**config.mk**
```make
export PLATFORM = asap7
export DESIGN_NAME = fft_out_serializer
export DESIGN_NICKNAME = d
export VERILOG_FILES = /design/src/rtl/fft_pkg.sv /design/src/rtl/fft_bitrev_idx.sv /design/src/rtl/fft_out_serializer.sv
export SDC_FILE = /design/constraint.sdc
export NUM_CORES = 1
export LEC_CHECK = 0
export ABC_CLOCK_PERIOD_IN_PS = 250
export BUFFER_PORTS_ARGS = -buffer_cell BUFx2_ASAP7_75t_R
export CORE_ASPECT_RATIO = 0.75
export CORE_MARGIN = 1
export CORE_UTILIZATION = 56
export CORNER = BC
export CTS_CLUSTER_DIAMETER = 20
export CTS_CLUSTER_SIZE = 40
export DETAILED_ROUTE_END_ITERATION = 10
export GPL_TIMING_DRIVEN = 0
export PLACE_DENSITY = 0.85
export SLEW_MARGIN = 0
export SYNTH_ARGS = -nofsm -noshare
export SYNTH_HDL_FRONTEND = slang
export SYNTH_SLANG_ARGS = --single-unit
```
**constraint.sdc**
```tcl
# times in ps, capacitances in fF
create_clock -name clk_MAC -period 250 [get_ports clk_MAC]
set_input_delay 25 -clock clk_MAC [delete_from_list [all_inputs] [get_ports clk_MAC]]
set_output_delay 25 -clock clk_MAC [all_outputs]
set_load 1 [all_outputs]
```
**src/rtl/fft_pkg.sv**
```systemverilog
// Shared constants, serializer state and index helpers for the FFT output path.
// FFT_BITREV_EN selects bit-reversed -> natural reordering of the stream.
package fft_pkg;

  localparam int FFT_N     = 32;
  localparam int FFT_W     = 16;
  localparam int FFT_LOG2N = 5;

  typedef enum logic {
    IDLE,
    STREAM
  } ser_state_e;

  function automatic logic [FFT_LOG2N-1:0] bitrev(
    input logic [FFT_LOG2N-1:0] idx
  );
    logic [FFT_LOG2N-1:0] r;
    for (int i = 0; i < FFT_LOG2N; i++) begin
      r[i] = idx[FFT_LOG2N-1-i];
    end
    return r;
  endfunction

endpackage

```
**src/rtl/fft_bitrev_idx.sv**
```systemverilog
// Maps the natural beat index k onto the buffer read index.
// FFT_BITREV_EN: reverse the index bits; otherwise pass k straight through.
module fft_bitrev_idx
  import fft_pkg::*;
(
  input  logic [FFT_LOG2N-1:0] k,
  output logic [FFT_LOG2N-1:0] rd_idx
);

`ifdef FFT_BITREV_EN
  assign rd_idx = bitrev(k);
`else
  assign rd_idx = k;
`endif

endmodule

```
**src/rtl/fft_out_serializer.sv**
```systemverilog
// Captures one 32-point complex frame and streams it out one beat per cycle.
// FFT_BITREV_EN: stream buffer samples in bit-reversed read order.
module fft_out_serializer
  import fft_pkg::*;
(
  input  logic                     clk_MAC,
  input  logic                     rst,
  input  logic                     load_valid,
  output logic                     load_ready,
  input  logic [FFT_N*FFT_W-1:0]   in_re,
  input  logic [FFT_N*FFT_W-1:0]   in_im,
  output logic                     out_valid,
  input  logic                     out_ready,
  output logic [FFT_W-1:0]         out_re,
  output logic [FFT_W-1:0]         out_im,
  output logic [FFT_LOG2N-1:0]     out_index,
  output logic                     out_last,
  output logic                     frame_done
);

  localparam int N     = FFT_N;
  localparam int W     = FFT_W;
  localparam int LOG2N = FFT_LOG2N;
  localparam logic [LOG2N-1:0] K_LAST = LOG2N'(N-1);

  ser_state_e       state;
  logic [LOG2N-1:0] k;
  logic [LOG2N-1:0] rd_idx;
  logic [W-1:0]     buf_re [N];
  logic [W-1:0]     buf_im [N];
  logic             accept;
  logic             last_k;

  assign accept = out_valid & out_ready;
  assign last_k = (k == K_LAST);

  fft_bitrev_idx u_idx (
    .k      (k),
    .rd_idx (rd_idx)
  );

  always_ff @(posedge clk_MAC) begin
    if (rst) begin
      state      <= IDLE;
      k          <= '0;
      out_valid  <= 1'b0;
      load_ready <= 1'b1;
      frame_done <= 1'b0;
      for (int j = 0; j < N; j++) begin
        buf_re[j] <= '0;
        buf_im[j] <= '0;
      end
    end else begin
      frame_done <= 1'b0;
      unique case (state)
        IDLE: begin
          if (load_valid) begin
            for (int j = 0; j < N; j++) begin
              buf_re[j] <= in_re[j*W +: W];
              buf_im[j] <= in_im[j*W +: W];
            end
            k          <= '0;
            state      <= STREAM;
            out_valid  <= 1'b1;
            load_ready <= 1'b0;
          end
        end
        STREAM: begin
          if (accept) begin
            if (last_k) begin
              k          <= '0;
              state      <= IDLE;
              out_valid  <= 1'b0;
              load_ready <= 1'b1;
              frame_done <= 1'b1;
            end else begin
              k <= k + 1'b1;
            end
          end
        end
      endcase
    end
  end

  // k and the buffer only change on accepted beats, so the data holds under stall
  assign out_index = k;
  assign out_last  = last_k & out_valid;
  assign out_re    = out_valid ? buf_re[rd_idx] : '0;
  assign out_im    = out_valid ? buf_im[rd_idx] : '0;

endmodule
```
==> results.ini <==
[yosys]
ys_seq_elements = 1038
yosysTopAreaCellShare_pct = 46.0
yosys-top-cells-count = INVx1 (1040), DFFHQNx1 (1038), AO22x1 (1024)
synth.area.top_cells = DFFHQNx1 (46%), AO22x1 (20%), INVx1 (6.9%)
postSynthAreaPerCell_um2 = 0.132
synth_nets = 6006
synthesis.area_um2 = 659
ys_warn_count = 1
synth_top_cell_by_area = DFFHQNx1
synth_ff_type = DFFHQNx1
ys_seq_area_share_pct = 46.0
async_reset_ff_share_pct = 0
ys_types = 24
synth_cells = 4978
synth.most_common_cell = INVx1

[route]
drt.antenna.violating_nets = 0
via_per_inst = 8.99
routed_wl_um = 37800
drc = 0
drtPass1Iterations = 6
wl_per_cell_um = 4.12
vias = 82585
drt_iter0_drc = 3409

[clock_tree]
htree_levels = 1
clk_pin_slew_worst_paths_ps = 36
root_buffer = BUFx8
cts_tree = built
cts_buffers = 29
cts_num_sinks = 1038
clock_latency_ps = 87
cts_buffer_depth = 3

[place]
routabilityCongestion = 0.707
port_buffers = 1067
dp.cells = 6318
dp_hpwl_um = 21800
dpl_worst_slack_ps = -77.1
placed_area_um2 = 744

[critical_path]
crit_chain = BUFx6f -> BUFx6f -> BUFx12f -> NAND2x1 -> OA211x2 -> AO21x1 -> OR4x2 -> OA211x2 -> BUFx2
crit_slowest_cell = DFFHQNx1
crit_type = flop to output port
critPathTopFamily = compound AO/OA/AOI/OAI gates
worst-path-buf-inv = 4
r2r_cells = 6
end_kind = output port
crit_arrival_ps = 351
worst-path-stages = 9
worst-path-max-fanout = 10
startpoint_type = flop
cpPeakStageDelay_ps = 41
required_ps = 225

[timing]
whs_ps = -35.8
setup_violations = 410
max_slew_margin_pct = 76.8
slew_viol_final = 0
fin_crit_sh_pct = 150
rsz0062_at_grt = yes
post-route-worst-setup-slack_ps = -126
hold_violations = 996
period_needed_ps = 376
max_slew.worst_pin.slew_ps = 74.2
max_freq_mhz = 2660
setup_tns_ps = -5254
fin_worst_skew_ps = 11.5

[cells_and_area]
final_core_util_pct = 83.5
diodes = 0
area_growth_pct = 47.5
post-route-cell-area_um2 = 972
drive_gt1_share_pct = 55.3
stdcell_count = 9189
nets = 9945
multi_input_area_um2 = 279
regArea_um2 = 303
fill_cells = 3126

[worst_hold_path]
hold_class = primary input to flop
min_path_cells = 4

[floorplanning]
dieWidth_um = 41.6
start_util_pct = 56.6
coreArea_mm2 = 0.00116
fp.dieArea_mm2 = 0.00132
fp-row-count = 109
pin_count = 1069
die_h_um = 31.7

[flow_run]
cap_violations = 0

[power_and_ir_drop]
comb_power_share_pct = 22.6
max-vdd-ir-drop_mv = 9.49
p_int_mw = 9.38
p_seq_share_pct = 53.2
switching_power_mw = 3.70
p_sw_share_pct = 28.3
clkPwrFrac_pct = 24.2
powerDensity_mw_per_mm2 = 13500
p_leak_nw = 601
finalPower_mw = 13.1

[global_routing]
grt_pass1_vias = 59189
grt_max_degree = 41
grt_pass1_wl_um = 40500
grt_overflow = 0
grt_use_total_pct = 26.5

[status]
violations = negative hold slack, negative setup slack
outcome = finished, violations left

[routing by layer]
metal / up-vias / part of all wire (%) / GRT usage, % / wire length (µm)
M7: - / 0.090 / 0.347 / 34
M6: 18 / 0.86 / 1.78 / 327
M5: 342 / 12 / 11.9 / 4700
M4: 4486 / 23 / 17.2 / 8740
M3: 14337 / 43 / 49.5 / 16100
M2: 38568 / 21 / 51.8 / 7910
M1: 24834 / - / - / -
[registers in the layout (all words and copies together) (netlist names), named ones only]
signal,cells
buf_im,512
buf_re,512
out_index,5
frame_done,1
load_ready,1
out_valid,1
state,1
[power groups by stage]
stage          Clock (mW)  Combinational [mW]  Sequential (mW)
2_1_floorplan           0                1.01             7.12
3_3_place_gp            0                1.63             7.14
3_5_place_dp            0                1.65             7.15
4_1_cts              2.94                2.12             6.91
5_1_grt              3.14                2.94             6.96
6_report             3.17                2.96             6.96
[cell type report]
class                   instances  area share [%]
flip-flops and latches       1038            31.2
repair buffers               3909            29.7
multi-input cells            2479            28.7
inverters                    1040            4.69
plain buffers                 420            4.02
clock buffers                  30           0.924
well taps                     273           0.819
[worst reg2reg max path, stage delays in order (launching register included)]
cell      delay [ps]
DFFHQNx1          43
BUFx2             27
AND3x2            42
BUFx3             39
BUFx3             26
BUFx2             43
AO22x1            25
[kinds of logic (layout without fill, tap and decap cells)]
kind of cell / count (synthesis) / in the layout / share of synthesized area, %
AOI/OAI and AO/OA: 1775 / 1775 / 32.8
xor gates and xnor gates: 1 / 1 / 0.0244
buffers and inverters: 1461 / 5399 / 11.8
DFF: 1038 / 1038 / 46.0
and+or+nand+nor: 703 / 703 / 9.41
[layout by cell type, fill, tap and decap left out, types with 25 or more instances in the layout]
cell type,instances
OA211x2,384
AND3x1,26
OR3x1,94
OA21x2,100
BUFx16f,26
NAND2x1,357
OR4x1,28
AO21x1,221
AO222x2,32
BUFx3,86
INVx1,1037
DFFHQNx1,1035
BUFx6f,61
BUFx12f,25
NOR2x1,157
BUFx4f,25
BUFx2,4132
AO22x1,1024
[worst paths after layout]
path	slack, ps	to	startpoint
max	-126	out_re[8]	flop
min	-36	buf_im[29][15]	in_im[479]
max reg2reg	-15	buf_im[1][8]	state
min reg2reg	47	buf_re[14][7]	buf_re[14][7]
[repair_timing]
item	in CTS	in global routing
pin swaps	37	33
gates cloned	6	1
gates resized for setup	254	67
hold buffers	1276	1534
setup endpoints to repair	255	351
setup buffers	14	12
endpoints found under the hold margin	1038	1032
Note: power is estimated with default switching activity, not from simulation.
